--- src/rtl/video_sync_decoder.sv ---
// Measures video sync timing (line length, sync width, lines per frame), tracks timing lock and
// packs active-region pixels MSB-first into bytes for a capture buffer.
module video_sync_decoder #(
  parameter int unsigned ADDR_WIDTH  = 12,
  parameter int unsigned LOCK_FRAMES = 2
) (
  input  logic                  pixel_clk_i,
  input  logic                  reset_n_i,
  input  logic                  h_sync_i,
  input  logic                  v_sync_i,
  input  logic                  h_active_i,
  input  logic                  v_active_i,
  input  logic                  video_i,
  output logic [10:0]           h_total_o,
  output logic [7:0]            h_sync_width_o,
  output logic [9:0]            v_total_o,
  output logic                  locked_o,
  output logic                  frame_start_o,
  output logic [ADDR_WIDTH-1:0] cap_addr_o,
  output logic [7:0]            cap_data_o,
  output logic                  cap_we_o
);

  localparam int unsigned MatchW = (LOCK_FRAMES < 2) ? 1 : $clog2(LOCK_FRAMES + 1);

  typedef enum logic [1:0] {StUnlocked, StMeasure, StLocked} lock_state_e;

  lock_state_e state_q, state_d;

  logic                  hs_q, vs_q, ha_q;
  logic                  hs_rise, hs_fall, vs_rise, ha_fall;
  logic [10:0]           line_cnt_q, line_cnt_d, h_total_q, h_total_d, prev_h_q, prev_h_d;
  logic [7:0]            sw_cnt_q, sw_cnt_d, sw_q, sw_d;
  logic [9:0]            lines_q, lines_d, lines_inc, v_total_q, v_total_d, prev_v_q, prev_v_d;
  logic [MatchW-1:0]     match_q, match_d;
  logic [MatchW:0]       match_inc;
  logic                  line_sat, frame_sat, timing_match;
  logic                  frame_start_q;
  logic [7:0]            shift_q, shift_d, shift_in, wr_byte;
  logic [2:0]            bit_cnt_q, bit_cnt_d, pad;
  logic                  do_write;
  logic [ADDR_WIDTH-1:0] wr_addr_q, wr_addr_d, cap_addr_q, cap_addr_d;
  logic [7:0]            cap_data_q, cap_data_d;
  logic                  cap_we_q, cap_we_d;

  assign hs_rise = h_sync_i & ~hs_q;
  assign hs_fall = ~h_sync_i & hs_q;
  assign vs_rise = v_sync_i & ~vs_q;
  assign ha_fall = ~h_active_i & ha_q;

  // Timing measurement
  always_comb begin
    line_sat  = (line_cnt_q == 11'h7ff);
    frame_sat = (lines_q == 10'h3ff);

    line_cnt_d = line_sat ? line_cnt_q : line_cnt_q + 11'd1;
    h_total_d  = h_total_q;
    if (hs_rise) begin
      line_cnt_d = '0;
      if (!line_sat) h_total_d = line_cnt_q + 11'd1;
    end

    sw_cnt_d = '0;
    if (h_sync_i) sw_cnt_d = (sw_cnt_q == 8'hff) ? sw_cnt_q : sw_cnt_q + 8'd1;
    sw_d = hs_fall ? sw_cnt_q : sw_q;

    // A line starting on the v_sync rise cycle still belongs to the closing frame.
    lines_inc = (hs_rise && !frame_sat) ? lines_q + 10'd1 : lines_q;
    lines_d   = lines_inc;
    v_total_d = v_total_q;
    if (vs_rise) begin
      v_total_d = lines_inc;
      lines_d   = '0;
    end
  end

  // Lock tracking, evaluated once per frame against the previous frame's measurements
  always_comb begin
    state_d      = state_q;
    match_d      = match_q;
    prev_h_d     = prev_h_q;
    prev_v_d     = prev_v_q;
    timing_match = (h_total_d == prev_h_q) && (v_total_d == prev_v_q);
    match_inc    = {1'b0, match_q} + (MatchW+1)'(1);

    if (line_sat || frame_sat) begin
      state_d = StUnlocked;
      match_d = '0;
    end else if (vs_rise) begin
      case (state_q)
        StUnlocked: begin
          state_d = StMeasure;
          match_d = '0;
        end
        StMeasure: begin
          if (timing_match) begin
            match_d = match_inc[MatchW-1:0];
            if (match_inc >= (MatchW+1)'(LOCK_FRAMES)) state_d = StLocked;
          end else begin
            match_d = '0;
          end
        end
        StLocked: begin
          if (!timing_match) begin
            state_d = StMeasure;
            match_d = '0;
          end
        end
        default: state_d = StUnlocked;
      endcase
    end

    if (vs_rise) begin
      prev_h_d = h_total_d;
      prev_v_d = v_total_d;
    end
  end

  // Pixel capture
  always_comb begin
    shift_d    = shift_q;
    bit_cnt_d  = bit_cnt_q;
    wr_addr_d  = wr_addr_q;
    cap_addr_d = cap_addr_q;
    cap_data_d = cap_data_q;
    cap_we_d   = 1'b0;
    do_write   = 1'b0;
    wr_byte    = '0;
    shift_in   = {shift_q[6:0], video_i};
    // Left-justify a partial byte: 8 - count, modulo 8, for counts 1..7.
    pad        = 3'd0 - bit_cnt_q;

    if (h_active_i && v_active_i) begin
      shift_d   = shift_in;
      bit_cnt_d = bit_cnt_q + 3'd1;
      if (bit_cnt_q == 3'd7) begin
        do_write = 1'b1;
        wr_byte  = shift_in;
      end
    end else if (ha_fall && v_active_i && (bit_cnt_q != 3'd0)) begin
      do_write  = 1'b1;
      wr_byte   = shift_q << pad;
      shift_d   = '0;
      bit_cnt_d = '0;
    end

    if (do_write) begin
      cap_we_d   = 1'b1;
      cap_data_d = wr_byte;
      cap_addr_d = wr_addr_q;
      wr_addr_d  = wr_addr_q + ADDR_WIDTH'(1);
    end

    // A write landing on the frame boundary still uses the old address.
    if (vs_rise) begin
      wr_addr_d = '0;
      shift_d   = '0;
      bit_cnt_d = '0;
    end
  end

  always_ff @(posedge pixel_clk_i or negedge reset_n_i) begin
    if (!reset_n_i) begin
      hs_q          <= 1'b0;
      vs_q          <= 1'b0;
      ha_q          <= 1'b0;
      line_cnt_q    <= '0;
      h_total_q     <= '0;
      sw_cnt_q      <= '0;
      sw_q          <= '0;
      lines_q       <= '0;
      v_total_q     <= '0;
      prev_h_q      <= '0;
      prev_v_q      <= '0;
      match_q       <= '0;
      state_q       <= StUnlocked;
      frame_start_q <= 1'b0;
      shift_q       <= '0;
      bit_cnt_q     <= '0;
      wr_addr_q     <= '0;
      cap_addr_q    <= '0;
      cap_data_q    <= '0;
      cap_we_q      <= 1'b0;
    end else begin
      hs_q          <= h_sync_i;
      vs_q          <= v_sync_i;
      ha_q          <= h_active_i;
      line_cnt_q    <= line_cnt_d;
      h_total_q     <= h_total_d;
      sw_cnt_q      <= sw_cnt_d;
      sw_q          <= sw_d;
      lines_q       <= lines_d;
      v_total_q     <= v_total_d;
      prev_h_q      <= prev_h_d;
      prev_v_q      <= prev_v_d;
      match_q       <= match_d;
      state_q       <= state_d;
      frame_start_q <= vs_rise;
      shift_q       <= shift_d;
      bit_cnt_q     <= bit_cnt_d;
      wr_addr_q     <= wr_addr_d;
      cap_addr_q    <= cap_addr_d;
      cap_data_q    <= cap_data_d;
      cap_we_q      <= cap_we_d;
    end
  end

  assign h_total_o      = h_total_q;
  assign h_sync_width_o = sw_q;
  assign v_total_o      = v_total_q;
  assign locked_o       = (state_q == StLocked);
  assign frame_start_o  = frame_start_q;
  assign cap_addr_o     = cap_addr_q;
  assign cap_data_o     = cap_data_q;
  assign cap_we_o       = cap_we_q;

endmodule

--- config.mk ---
export PLATFORM = ihp-sg13g2
export DESIGN_NAME = video_sync_decoder
export DESIGN_NICKNAME = d
export VERILOG_FILES = /design/src/rtl/video_sync_decoder.sv
export SDC_FILE = /design/constraint.sdc
export NUM_CORES = 1
export LEC_CHECK = 0
export ABC_AREA = 1
export ABC_CLOCK_PERIOD_IN_PS = 5800
export BUFFER_PORTS_ARGS = -buffer_cell sg13g2_buf_4
export CORE_ASPECT_RATIO = 1.1
export CORE_MARGIN = 25
export CORE_UTILIZATION = 63
export DETAILED_ROUTE_END_ITERATION = 7
export GPL_TIMING_DRIVEN = 0
export MAX_ROUTING_LAYER = Metal4
export PLACE_DENSITY = 0.91
export SYNTH_ARGS = -nofsm -noshare
export SYNTH_HDL_FRONTEND = slang
export SYNTH_SLANG_ARGS = --single-unit
--- constraint.sdc ---
create_clock -name pixel_clk_i -period 5.8 [get_ports pixel_clk_i]
set_input_delay 1.16 -clock pixel_clk_i [delete_from_list [all_inputs] [get_ports pixel_clk_i]]
set_output_delay 1.16 -clock pixel_clk_i [all_outputs]
set_load 0.1 [all_outputs]
Word-level counts from Yosys, hierarchy flattened
Cells that the tools add are included.
Widths: inputs -> output; s select.
{ "word_totals": {"input_bits": 7, "register_bits": 131, "output_inout_bits": 52} }
{ "op_classes": {"n_lt_le_gt_ge": 1, "muxes": 35, "eq_ne": 13, "n_bitwise": 8, "reduce_logical": 15, "n_addsub": 7, "shift": 1} }
{ "ops": {"columns": ["cell", "n"], "rows": [
  ["$mux 8", 8],
  ["$mux 11", 4],
  ["$mux 10", 3],
  ["$mux 12", 2],
  ["$mux 2", 9],
  ["$add 12x1->12 const B", 1],
  ["$pmux 2 s3", 2],
  ["$add 11x1->11 const B", 1],
  ["$eq 11x11->1", 1],
  ["$eq 11x11->1 const B", 1],
  ["$add 10x1->10 const B", 1],
  ["$eq 10x10->1", 1],
  ["$eq 10x10->1 const B", 1],
  ["$mux 3", 3],
  ["$add 8x1->8 const B", 1],
  ["$eq 8x8->1 const B", 1],
  ["$shl 8x3->8", 1],
  ["$ne 3x3->1 const B", 2],
  ["$reduce_bool 3->1", 2],
  ["$logic_and 1x1->1", 5],
  ["$and 1x1->1", 4],
  ["$mux 1", 4],
  ["$ne 2x2->1 const B", 2],
  ["$not 1->1", 4],
  ["15 further kinds", 16]
]} }

Logic depth before layout (Yosys ltp)
Gate-level depths: netlist of the first run.
{ "depth": {"ltp_word": 11, "mapped_depth": 30} }

Worst setup path before layout of the first run
OpenSTA, ideal clock, no wires.
{ "synth_timing": {"path_kind": "input-to-reg", "start": "input port h_sync_i", "end": "register state_q[0]", "arrival_ps": 2794, "slack_ps": 2887, "path_buffers": 2, "cell_stages": 19, "required_ps": 5681, "path_cell_list": "buf_4 inv_1 nor2_1 buf_2 nand4_1 nor2b_2 xor2_1 nand2_1 nand2_1 xnor2_1 nand2_1 nor2_1 nand2_1 nor2_1 nand3_1 o21ai_1 nand2_1 nand2_1 nand2_1"} }
{ "synth_via": {"elab_chain_cells": 8} }
{ "synth_lines": {"columns": ["element", "line_no", "text"], "rows": [
  ["from (decl)", "9", "input logic h_sync_i,"],
  ["$and 1x1->1 *", "46", "assign hs_rise = h_sync_i & ~hs_q;"],
  ["$logic_and 1x1->1 *", "68", "lines_inc = (hs_rise && !frame_sat) ? lines_q + 10'd1 : lines_q;"],
  ["$mux 10 *", "68", null],
  ["$mux 10 *", "71", "if (vs_rise) begin"],
  ["named net v_total_d[6]", "34", "logic [9:0] lines_q, lines_d, lines_inc, v_total_q, v_total_d, prev_v_q, prev_v_d;"],
  ["$eq 10x10->1 *", "83", "timing_match = (h_total_d == prev_h_q) && (v_total_d == prev_v_q);"],
  ["$logic_and 1x1->1 *", "83", null],
  ["$ne 3x3->1 (no line) or $ne 3x2->1 (tied branches)", null, null],
  ["$reduce_and 4->1 (no line) *", null, null],
  ["to (signal assigned)", "176", "state_q <= StUnlocked;"],
  ["to (signal assigned)", "197", "state_q <= state_d;"],
  ["to (decl)", "28", "lock_state_e state_q, state_d;"]
]} }
Mark *: on every way through the listed nets, which the timed path passes. The rest lies on a longest branch.
A chain may end at the register's enable or synchronous reset.

Final worst setup path of the first run
Ends and elaborated chain as after synthesis.

==> flow_summary.json, run 1 <==
{
  "rsz0062_at_grt": "no",
  "tritoncts": "done",
  "yosysSeqAreaShare": 0.5859,
  "cap_viol_max_count": 0,
  "fillers": 673,
  "wl_per_cell_um": 26.53,
  "floorplan.initialDensity": 0.6425,
  "gp_congestion": 0.6097,
  "post_synth_instance_area_mm2": 0.01095,
  "path_common_cell": "sg13g2_nand3_1",
  "layout_worst_path_cycle_share": 0.5901,
  "core_outline_area_mm2": 0.01705,
  "maximum_resistive_drop_on_vdd_mv": 3.683,
  "clock_latency_ns": 0.43,
  "ctsHtreeMaxLevel": 5,
  "crit_path_max_fanout": 8,
  "clock_tree.buffer_depth": 3,
  "netlist-cell-type-count": 27,
  "synth_top_cells_by_count": "sg13g2_nand2_1 (161), sg13g2_dfrbpq_1 (131), sg13g2_inv_1 (84)",
  "sinks_on_the_clock_net": 131,
  "globalRoute.totalOverflow": 0,
  "max_clock_freq_mhz": 292.2,
  "wl_metal2_mm": 12.09,
  "crit_required_ns": 6.11,
  "seq_area_mm2": 0.006418,
  "synth.avg_cell_area_um2": 16.37,
  "detailroute.via_count": 5231,
  "ys_ff_latch": 131,
  "crit_type": "in2reg",
  "grt_antenna_before_repair": 0,
  "pin_count": 59,
  "outcome": "finished, violations left",
  "post-layout-total-power_mw": 2.526,
  "totalWireLength_mm": 21.76,
  "place_hpwl_mm": 15.67,
  "most_frequently_used_cell_type_in_the_post_synthesis_netlist": "sg13g2_nand2_1",
  "die_width_um": 175.7,
  "post_dr_vias_cell": 6.379,
  "grt_max_degree": 17,
  "final.setup.tns_ns": 0,
  "max_fanout_violation_count": 1,
  "static_leak_nw": 352.4,
  "cts_made_buffers": 49,
  "cts.repair.resized": 0,
  "critPathBufInv": 5,
  "fp.dieH_um": 188.3,
  "finalHoldWorstSlack_ns": 0.3011,
  "firstDrtPassIters": 5,
  "setup_violations": 0,
  "worst_path_max_delay_cell": "sg13g2_nand4_1",
  "drtIter0Drc": 439,
  "nWellTaps": 0,
  "cts_setup_buffers": 0,
  "metal3_length_mm": 8.526,
  "power_per_cell_area_mw_per_mm2": 194.8,
  "synthesis.yosys.warnings": 1,
  "hold_buffers": 0,
  "grt_pass1_vias": 5174,
  "fin_skew_ns": 0.01102,
  "clk_transition_reported_paths_ns": 0.04,
  "finalHoldViolations": 0,
  "synthFlopType": "sg13g2_dfrbpq_1",
  "synthDominantCellAreaShare": 0.5859,
  "metal4_length_mm": 1.140,
  "crit_arrival_ns": 3.73,
  "cts-root-buf": "sg13g2_buf_4",
  "grt_util_all_layers": 0.1254,
  "violations": "max-fanout violations",
  "area_growth_syn_to_layout_pct": 18.37,
  "worst_slew_pin_tran_ns": 0.2969,
  "min_period_ns": 3.423,
  "hold_class": "reg2reg",
  "synth_cells": 669,
  "antennaDiodeCount": 0,
  "synth_top_area_cell": "sg13g2_dfrbpq_1",
  "crit_path_cell_trace": "buf_4 -> buf_4 -> inv_1 -> nor2_1 -> buf_2 -> buf_1 -> nand4_1 -> nor2b_2 -> nand2_1 -> nand2b_1 -> nand3_1 -> nand2_1 -> nor2_1 -> a21oi_1 -> nand3_1 -> nor2_1 -> nand3_1 -> o21ai_1 -> nand3_1 -> nand2_1",
  "crit_path_start_kind": "input port",
  "net_count_of_the_mapped_netlist": 676,
  "worst_setup_end_kind": "flop",
  "std_cell_rows": 36,
  "timing.slew.headroom": 0.8816,
  "multi_input_comb_area_mm2": 0.003877,
  "port-buffer-count": 58,
  "nets": 826,
  "path_delay_family": "simple AND/OR/NAND/NOR gates",
  "layout_cell_share_with_drive_strength_beyond_1": 0.1524,
  "yosys-top-cells-area": "sg13g2_dfrbpq_1 (59%), sg13g2_nand2_1 (11%), sg13g2_o21ai_1 (4.8%)",
  "cp_slowest_stage_delay_ns": 0.30,
  "drtAntennaViolNets": 0,
  "drc_errors": 0,
  "number_of_max_slew_violations_in_the_final_report": 0,
  "grt_pass1_wl_mm": 35.24,
  "design.die.area_mm2": 0.03309,
  "fin_util": 0.7605
}
==> registers in the layout (all words and copies together) (netlist names), 2 cells and up <==
signal / flops
sw_cnt_q: 8
cap_addr_o: 12
line_cnt_q: 11
state_q: 2
shift_q: 8
h_total_o: 11
h_sync_width_o: 8
match_q: 2
bit_cnt_q: 3
prev_h_q: 11
prev_v_q: 10
v_total_o: 10
wr_addr_q: 12
cap_data_o: 8
lines_q: 10
==> report_power, final <==
group	internal, mW	switching, mW
sequential	1.35	0.0403
clock	0.411	0.260
combinational	0.138	0.330
==> final cells by class <==
cell class | instances | area share
Clock buffer | 49 | 0.06605
Clock inverter | 3 | 0.001259
Buffer | 21 | 0.01553
Multi-Input combinational cell | 433 | 0.2990
Sequential cell | 131 | 0.4950
Timing Repair Buffer | 99 | 0.08788
Inverter | 84 | 0.03526
==> logic make-up after synthesis <==
| kind of cell | share of synthesized area |
|---|---|
| DFF | 0.5859 |
| buffers and inverters | 0.06013 |
| AOI/OAI and AO/OA | 0.07784 |
| and+or+nand+nor | 0.2235 |
| muxes | 0.02485 |
| xor gates and xnor gates | 0.02783 |
==> placed cells by master (no fill, tap or decap), types with 2 or more instances in the layout <==
master and n:
sg13g2_nand2_1 161, sg13g2_nand2b_1 7, sg13g2_and3_1 3, sg13g2_inv_1 87
sg13g2_nand2_2 8, sg13g2_nor3_2 2, sg13g2_and2_1 10, sg13g2_nor2b_2 2
sg13g2_a22oi_1 4, sg13g2_buf_8 18, sg13g2_mux2_1 15, sg13g2_a21oi_1 27
sg13g2_buf_4 93, sg13g2_o21ai_1 58, sg13g2_dfrbpq_1 131, sg13g2_nand3_1 34
sg13g2_nor2b_1 6, sg13g2_xnor2_1 17, sg13g2_nor2_1 49, sg13g2_buf_1 57
sg13g2_a21o_1 3, sg13g2_xor2_1 4, sg13g2_nor3_1 16, sg13g2_nand4_1 5
==> stage by stage <==
stage	instances	cell area (um^2)	worst slack, ns
2_1_floorplan	669	10950	2.887
3_3_place_gp	727	11800	2.399
3_5_place_dp	768	12090	2.102
4_1_cts	820	12970	2.474
5_1_grt	820	12970	2.131
6_report	820	12970	2.377
==> layer usage <==
| layer | vias to the layer above | track usage | share of wire |
|---|---|---|---|
| Metal1 | 2542 | - | - |
| Metal2 | 2467 | 0.2493 | 0.56 |
| Metal3 | 222 | 0.1240 | 0.39 |
| Metal4 | 0 | 0.003468 | 0.052 |
| Metal5 | - | - | 0 |
==> worst reg2reg max path, stage delays in order, from the launching register on <==
cell	delay (ns)
sg13g2_dfrbpq_1	0.23
sg13g2_nand2_2	0.09
sg13g2_nor3_2	0.17
sg13g2_nand4_1	0.26
sg13g2_nor3_2	0.20
sg13g2_nand3_1	0.25
sg13g2_nand2_2	0.09
sg13g2_buf_8	0.09
sg13g2_buf_1	0.22
sg13g2_nand2_1	0.14
sg13g2_nand2_1	0.09
sg13g2_nor2_1	0.05
sg13g2_a21oi_1	0.10
sg13g2_nand2_1	0.10
sg13g2_nor2_1	0.12
sg13g2_nand3_1	0.21
sg13g2_o21ai_1	0.19
sg13g2_nand3_1	0.12
sg13g2_nand2_1	0.05
==> final timing paths <==
check / startpoint / end / slack (ns) / cells past startpoint
worst max-delay path: h_sync_i / state_q[0] / 2.38 / 20
worst min register to register: h_sync_width_o[5] / h_sync_width_o[5] / 0.30 / 2
min in group asynchronous: reset_n_i / v_total_o[6] / 1.23 / 3
max in group asynchronous: reset_n_i / h_total_o[5] / 3.95 / 5
worst min-delay path: h_sync_width_o[5] / h_sync_width_o[5] / 0.30 / 2
worst max register to register: line_cnt_q[0] / state_q[0] / 2.91 / 18
(Power assumes the default switching activity.)
==> inputs of run 2 (changes only) <==
ABC_CLOCK_PERIOD_IN_PS = 3480   (was 5800)
CORE_UTILIZATION = 58   (was 63)
PLACE_DENSITY = 0.85   (was 0.91)
clock period = 3.48 ns   (was 5.8 ns; I/O delays follow)
==> run 2 against run 1 <==
The flow still finishes with violations (max-fanout violations). Core utilization fell by 1.5 points. First-iteration DRC count fell by 4.3%. Non-clock buffer count rose by 1. Sequential power rose by 67%. Power rose by 98%. Sequential share of layout area fell by 2.4 points. Clock-buffer cell count did not move. Worst setup slack got worse by 1.8 ns. Clock skew fell by 0.0036 ns.
==> flow_summary.json, run 2 (synthesis results as in run 1) <==
{
  "grt_busiest_layer": "Metal2",
  "cts_setup_buffers": 0,
  "layout_common_cells": "sg13g2_nand2_1 (161), sg13g2_dfrbpq_1 (131), sg13g2_inv_1 (87)",
  "numPlacedInstances": 769,
  "postLayoutSetupSlackWorst_ns": 0.6145,
  "final.setup.tns_ns": 0,
  "firstDrtPassIters": 4,
  "place_hpwl_mm": 15.09,
  "design.die.area_mm2": 0.03514,
  "path_common_cell": "sg13g2_nand2_1",
  "fillers": 725,
  "fp.dieH_um": 194.1,
  "grt_pass1_vias": 5150,
  "post_dr_vias_cell": 6.196,
  "netSwitchingFraction": 0.2318,
  "max_clock_freq_mhz": 349.0,
  "fin_util": 0.7459,
  "worst_setup_end_kind": "flop",
  "outcome": "finished, violations left",
  "setup_violations": 0,
  "worst_path_max_delay_cell": "sg13g2_nand4_1",
  "reg2reg_from": "line_cnt_q[0]",
  "fin_area_mm2": 0.01362,
  "clock_latency_ns": 0.37,
  "grt_antenna_before_repair": 0,
  "cell_int_power_mw": 3.844,
  "hold_class": "reg2reg",
  "post-layout-total-power_mw": 5.005,
  "cts_made_buffers": 49,
  "crit_path_cell_trace": "buf_4 -> buf_4 -> inv_1 -> nor2_1 -> buf_2 -> buf_1 -> nand4_1 -> nor2b_2 -> nand2_1 -> nand2b_1 -> nand3_1 -> nand2_1 -> nor2_1 -> a21oi_1 -> nand3_1 -> nor2_1 -> nand3_1 -> o21ai_1 -> nand2_1 -> nand2_1 -> nand2_1",
  "die_width_um": 181.0,
  "clock_tree.buffer_depth": 3,
  "finalHoldWorstSlack_ns": 0.2919,
  "layout_cell_share_with_drive_strength_beyond_1": 0.1523,
  "nWellTaps": 0,
  "timing.slew.headroom": 0.8788,
  "min_period_ns": 2.866,
  "port-buffer-count": 58,
  "sinks_on_the_clock_net": 131,
  "floorplan.initialDensity": 0.5999,
  "cp_slowest_stage_delay_ns": 0.31,
  "hold_buffers": 0,
  "cts.repair.resized": 0,
  "static_leak_nw": 407.7,
  "globalRoute.totalOverflow": 0,
  "maximum_resistive_drop_on_vdd_mv": 4.649,
  "crit_required_ns": 3.73,
  "worst_slew_pin_tran_ns": 0.3039,
  "clock_share_of_power": 0.384,
  "crit_path_start_kind": "input port",
  "layoutNonFillerInstCount": 821,
  "clk_transition_reported_paths_ns": 0.02,
  "crit_path_max_fanout": 8,
  "power_per_cell_area_mw_per_mm2": 367.5,
  "hold_start": "shift_q[3]",
  "p_seq_frac": 0.463,
  "gp_congestion": 0.6076,
  "metal2_usage": 0.2328,
  "place_area_mm2": 0.01210,
  "rsz0062_at_grt": "no",
  "detailroute.via_count": 5087,
  "worst_setup_path_startpoint": "h_sync_i",
  "nets": 827,
  "placement.setup.worst_slack_ns": 0.3260,
  "mostFrequentLayoutCell": "sg13g2_nand2_1",
  "global_route.usage.metal4": 0.001040,
  "core_outline_area_mm2": 0.01826,
  "grt_use_metal3": 0.1198,
  "grt_max_degree": 17,
  "ctsHtreeMaxLevel": 5,
  "finalHoldViolations": 0,
  "grt_util_all_layers": 0.1181,
  "fin_skew_ns": 0.007431,
  "path_delay_family": "simple AND/OR/NAND/NOR gates",
  "std_cell_rows": 37,
  "tritoncts": "done",
  "pin_count": 59,
  "layout_worst_path_cycle_share": 0.8234,
  "violations": "max-fanout violations",
  "netSwitchingPower_mw": 1.160,
  "cap_viol_max_count": 0,
  "critPathBufInv": 5,
  "antennaDiodeCount": 0,
  "number_of_max_slew_violations_in_the_final_report": 0,
  "totalWireLength_mm": 21.16,
  "drtIter0Drc": 420,
  "area_growth_syn_to_layout_pct": 24.35,
  "drc_errors": 0,
  "grt_pass1_wl_mm": 34.42,
  "wl_per_cell_um": 25.78,
  "pwr-share-comb": 0.153,
  "max_fanout_violation_count": 1,
  "drtAntennaViolNets": 0,
  "crit_type": "in2reg",
  "cts-root-buf": "sg13g2_buf_8",
  "crit_arrival_ns": 3.12
}
## run 2: cell count changes in the layout (fill, tap and decap cells not counted)
cell | previous run | this run
sg13g2_buf_1 | 57 | 58
sg13g2_buf_4 | 93 | 60
sg13g2_buf_16 | 0 | 16
sg13g2_buf_8 | 18 | 35
## run 2: worst paths after layout
| kind | endpoint | slack, ns | cells after the start |
|---|---|---|---|
| max in group asynchronous | line_cnt_q[4] | 1.94 | 5 |
| worst max-delay path | state_q[0] | 0.61 | 21 |
| min in group asynchronous | sw_cnt_q[4] | 0.87 | 3 |
| worst min-delay path | shift_q[4] | 0.29 | 2 |
| worst max register to register | state_q[0] | 0.74 | 18 |
| worst min register to register | shift_q[4] | 0.29 | 2 |
## run 2: worst reg2reg max path: stages, from the launching register on
cell and delay (ns):
sg13g2_dfrbpq_1 0.23, sg13g2_nand2_2 0.10, sg13g2_nor3_2 0.16, sg13g2_nand4_1 0.25
sg13g2_nor3_2 0.18, sg13g2_nand3_1 0.22, sg13g2_nand2_2 0.09, sg13g2_buf_8 0.09
sg13g2_buf_1 0.20, sg13g2_nand2_2 0.09, sg13g2_o21ai_1 0.12, sg13g2_xnor2_1 0.14
sg13g2_nand2_1 0.07, sg13g2_nor2_1 0.12, sg13g2_nand3_1 0.21, sg13g2_o21ai_1 0.18
sg13g2_nand2_1 0.09, sg13g2_nand2_1 0.04, sg13g2_nand2_1 0.04
## run 2: layer usage
metal,share of wire,wire [um],vias up
Metal5,0,0,-
Metal4,0.037,786,0
Metal3,0.41,8675,164
Metal2,0.55,11700,2377
Metal1,-,-,2546
## run 2: area by class of cell
type | count | area [um^2] | share of cell area
Buffer | 21 | 201.4 | 0.01479
Clock buffer | 49 | 1504 | 0.1104
Clock inverter | 3 | 16.33 | 0.001199
Inverter | 84 | 457.2 | 0.03357
Multi-Input combinational cell | 433 | 3877 | 0.2847
Sequential cell | 131 | 6418 | 0.4712
Timing Repair Buffer | 100 | 1147 | 0.08419
## run 2: power by group through the flow
stage | registers, mW | logic, mW | clock network, mW
after global routing | 2.33 | 0.823 | 2.01
after global placement | 2.33 | 0.727 | 0
after detailed placement | 2.33 | 0.759 | 0
after CTS | 2.32 | 0.767 | 1.93
final | 2.32 | 0.764 | 1.92
after floorplan | 2.58 | 0.279 | 0
==> inputs of run 3 (changes only) <==
ABC_CLOCK_PERIOD_IN_PS = 2800   (was 3480)
clock period = 2.8 ns   (was 3.48 ns; I/O delays follow)
==> run 3 against run 2 <==
The flow still finishes with violations (max-fanout violations). Combinational power rose by 24%. Sequential share of layout area fell by 0.24 points. Non-clock buffer count rose by 8. Die area did not move. Cell count rose by 0.97%. Clock power rose by 24%. Flip-flop and latch count did not move. Critical path depth rose by 1. Sequential power rose by 24%. Wire length rose by 0.82%. Largest power group unchanged. Core utilization rose by 0.39 points. Highest routed layer unchanged. Largest cell class unchanged.
==> flow_summary.json, run 3 (synthesis results as in run 1) <==
{
  "outcome": "finished, violations left",
  "violations": "max-fanout violations",
  "power_per_cell_area_mw_per_mm2": 454.3,
  "crit_type": "in2reg",
  "worst_slew_pin_tran_ns": 0.3039,
  "detailroute.via_count": 5110,
  "fin_area_mm2": 0.01369,
  "cts_made_buffers": 49,
  "pin_count": 59,
  "layout_cell_share_with_drive_strength_beyond_1": 0.1556,
  "grt_util_all_layers": 0.1181,
  "layoutNonFillerInstCount": 829,
  "totalWireLength_mm": 21.34,
  "area_growth_syn_to_layout_pct": 25.00,
  "finalHoldViolations": 0,
  "wl_metal2_mm": 11.74,
  "drc_errors": 0,
  "design.die.area_mm2": 0.03514,
  "die_width_um": 181.0,
  "cap_viol_max_count": 0,
  "timing.reg2reg.setup_slack_ns": 0.25,
  "globalRoute.totalOverflow": 0,
  "crit_arrival_ns": 2.84,
  "cts-root-buf": "sg13g2_buf_8",
  "max_fanout_violation_count": 1,
  "sinks_on_the_clock_net": 131,
  "grt_max_degree": 17,
  "post-layout-total-power_mw": 6.219,
  "nWellTaps": 0,
  "port-buffer-count": 58,
  "fp.dieH_um": 194.1,
  "timing.slew.headroom": 0.8788,
  "final.setup.tns_ns": 0,
  "layout_common_cells": "sg13g2_nand2_1 (161), sg13g2_dfrbpq_1 (131), sg13g2_inv_1 (87)",
  "gp_congestion": 0.6076,
  "numPlacedInstances": 769,
  "hold_class": "in2reg",
  "clock_latency_ns": 0.37,
  "ctsHtreeMaxLevel": 5,
  "place_hpwl_mm": 15.09,
  "crit_path_start_kind": "input port",
  "grt_pass1_wl_mm": 34.42,
  "grt_pass1_vias": 5150,
  "place_area_mm2": 0.01210,
  "clk_transition_reported_paths_ns": 0.02,
  "layout_worst_path_cycle_share": 0.9261,
  "antennaDiodeCount": 0,
  "clock_tree.buffer_depth": 3,
  "static_leak_nw": 405.4,
  "drtAntennaViolNets": 0,
  "max_clock_freq_mhz": 385.6,
  "placement.setup.worst_slack_ns": -0.2180,
  "crit_required_ns": 3.04,
  "metal4_length_um": 857,
  "fin_skew_ns": 0.005122,
  "postLayoutSetupSlackWorst_ns": 0.2068,
  "firstDrtPassIters": 4,
  "metal3_length_mm": 8.740,
  "tritoncts": "done",
  "nets": 835,
  "wl_per_cell_um": 25.74,
  "worst_setup_end_kind": "flop",
  "core_outline_area_mm2": 0.01826,
  "drtIter0Drc": 459,
  "min_period_ns": 2.593,
  "post_dr_vias_cell": 6.164,
  "maximum_resistive_drop_on_vdd_mv": 6.415,
  "floorplan.initialDensity": 0.5999,
  "setup_violations": 0,
  "grt_antenna_before_repair": 0,
  "mostFrequentLayoutCell": "sg13g2_nand2_1",
  "std_cell_rows": 37,
  "number_of_max_slew_violations_in_the_final_report": 0,
  "hold_buffers": 0,
  "crit_path_max_fanout": 8
}
-- run 3: worst max-delay path, cell delays in order --
cell and delay, ns:
sg13g2_buf_4 0.07, sg13g2_buf_4 0.11, sg13g2_inv_1 0.07, sg13g2_nor2_1 0.13
sg13g2_buf_2 0.13, sg13g2_buf_1 0.20, sg13g2_nand4_1 0.14, sg13g2_buf_2 0.13
sg13g2_nor2b_2 0.11, sg13g2_nand2_1 0.08, sg13g2_nand2b_1 0.06, sg13g2_nand3_1 0.11
sg13g2_nand2_1 0.10, sg13g2_nor2_1 0.05, sg13g2_a21oi_1 0.08, sg13g2_nand3_1 0.09
sg13g2_nor2_1 0.11, sg13g2_nand3_1 0.16, sg13g2_buf_1 0.12, sg13g2_nor3_1 0.09
sg13g2_nand3_1 0.10, sg13g2_nand2_1 0.05
-- run 3: metrics by stage --
stage / util / hold slack, ns
3_3_place_gp: 0.6460 / 0.2787
6_report: 0.7498 / 0.2845
5_1_grt: 0.7498 / 0.2506
3_5_place_dp: 0.6627 / 0.2830
2_1_floorplan: - / 0.2646
4_1_cts: 0.7459 / 0.2646
-- run 3: final timing paths --
kind	depth (start not counted)	end	start
max	22	match_q[1]	h_sync_i
min	1	hs_q	h_sync_i
max reg2reg	20	match_q[1]	line_cnt_q[0]
min reg2reg	2	shift_q[4]	shift_q[3]
max in group asynchronous	5	line_cnt_q[4]	reset_n_i
min in group asynchronous	3	sw_cnt_q[4]	reset_n_i
-- run 3: layout make-up --
cell class                 instances  area [um^2]
multi-input combinational        433         3877
clock inverter                     3        16.33
sequential                       131         6418
inverter                          84        457.2
buffer                            21        201.4
clock buffer                      49         1504
timing repair buffer             108         1217
fill                             716         4569
-- run 3: power by group --
| part | switching, mW | total (mW) | internal, mW |
|---|---|---|---|
| Clock | 0.693 | 2.39 | 1.69 |
| Combinational | 0.664 | 0.951 | 0.287 |
| Sequential | 0.0831 | 2.88 | 2.80 |
-- run 3: timing repair --
action,in CTS,in global routing
endpoints found under the setup margin,0,4
resized for setup,0,1
setup buffers,0,8
-- run 3: layer usage --
| layer | vias to the layer above | global-route usage | share of wire |
|---|---|---|---|
| Metal1 | 2565 | - | - |
| Metal2 | 2380 | 0.2328 | 0.55 |
| Metal3 | 165 | 0.1198 | 0.41 |
| Metal4 | 0 | 0.001040 | 0.040 |
| Metal5 | - | - | 0 |
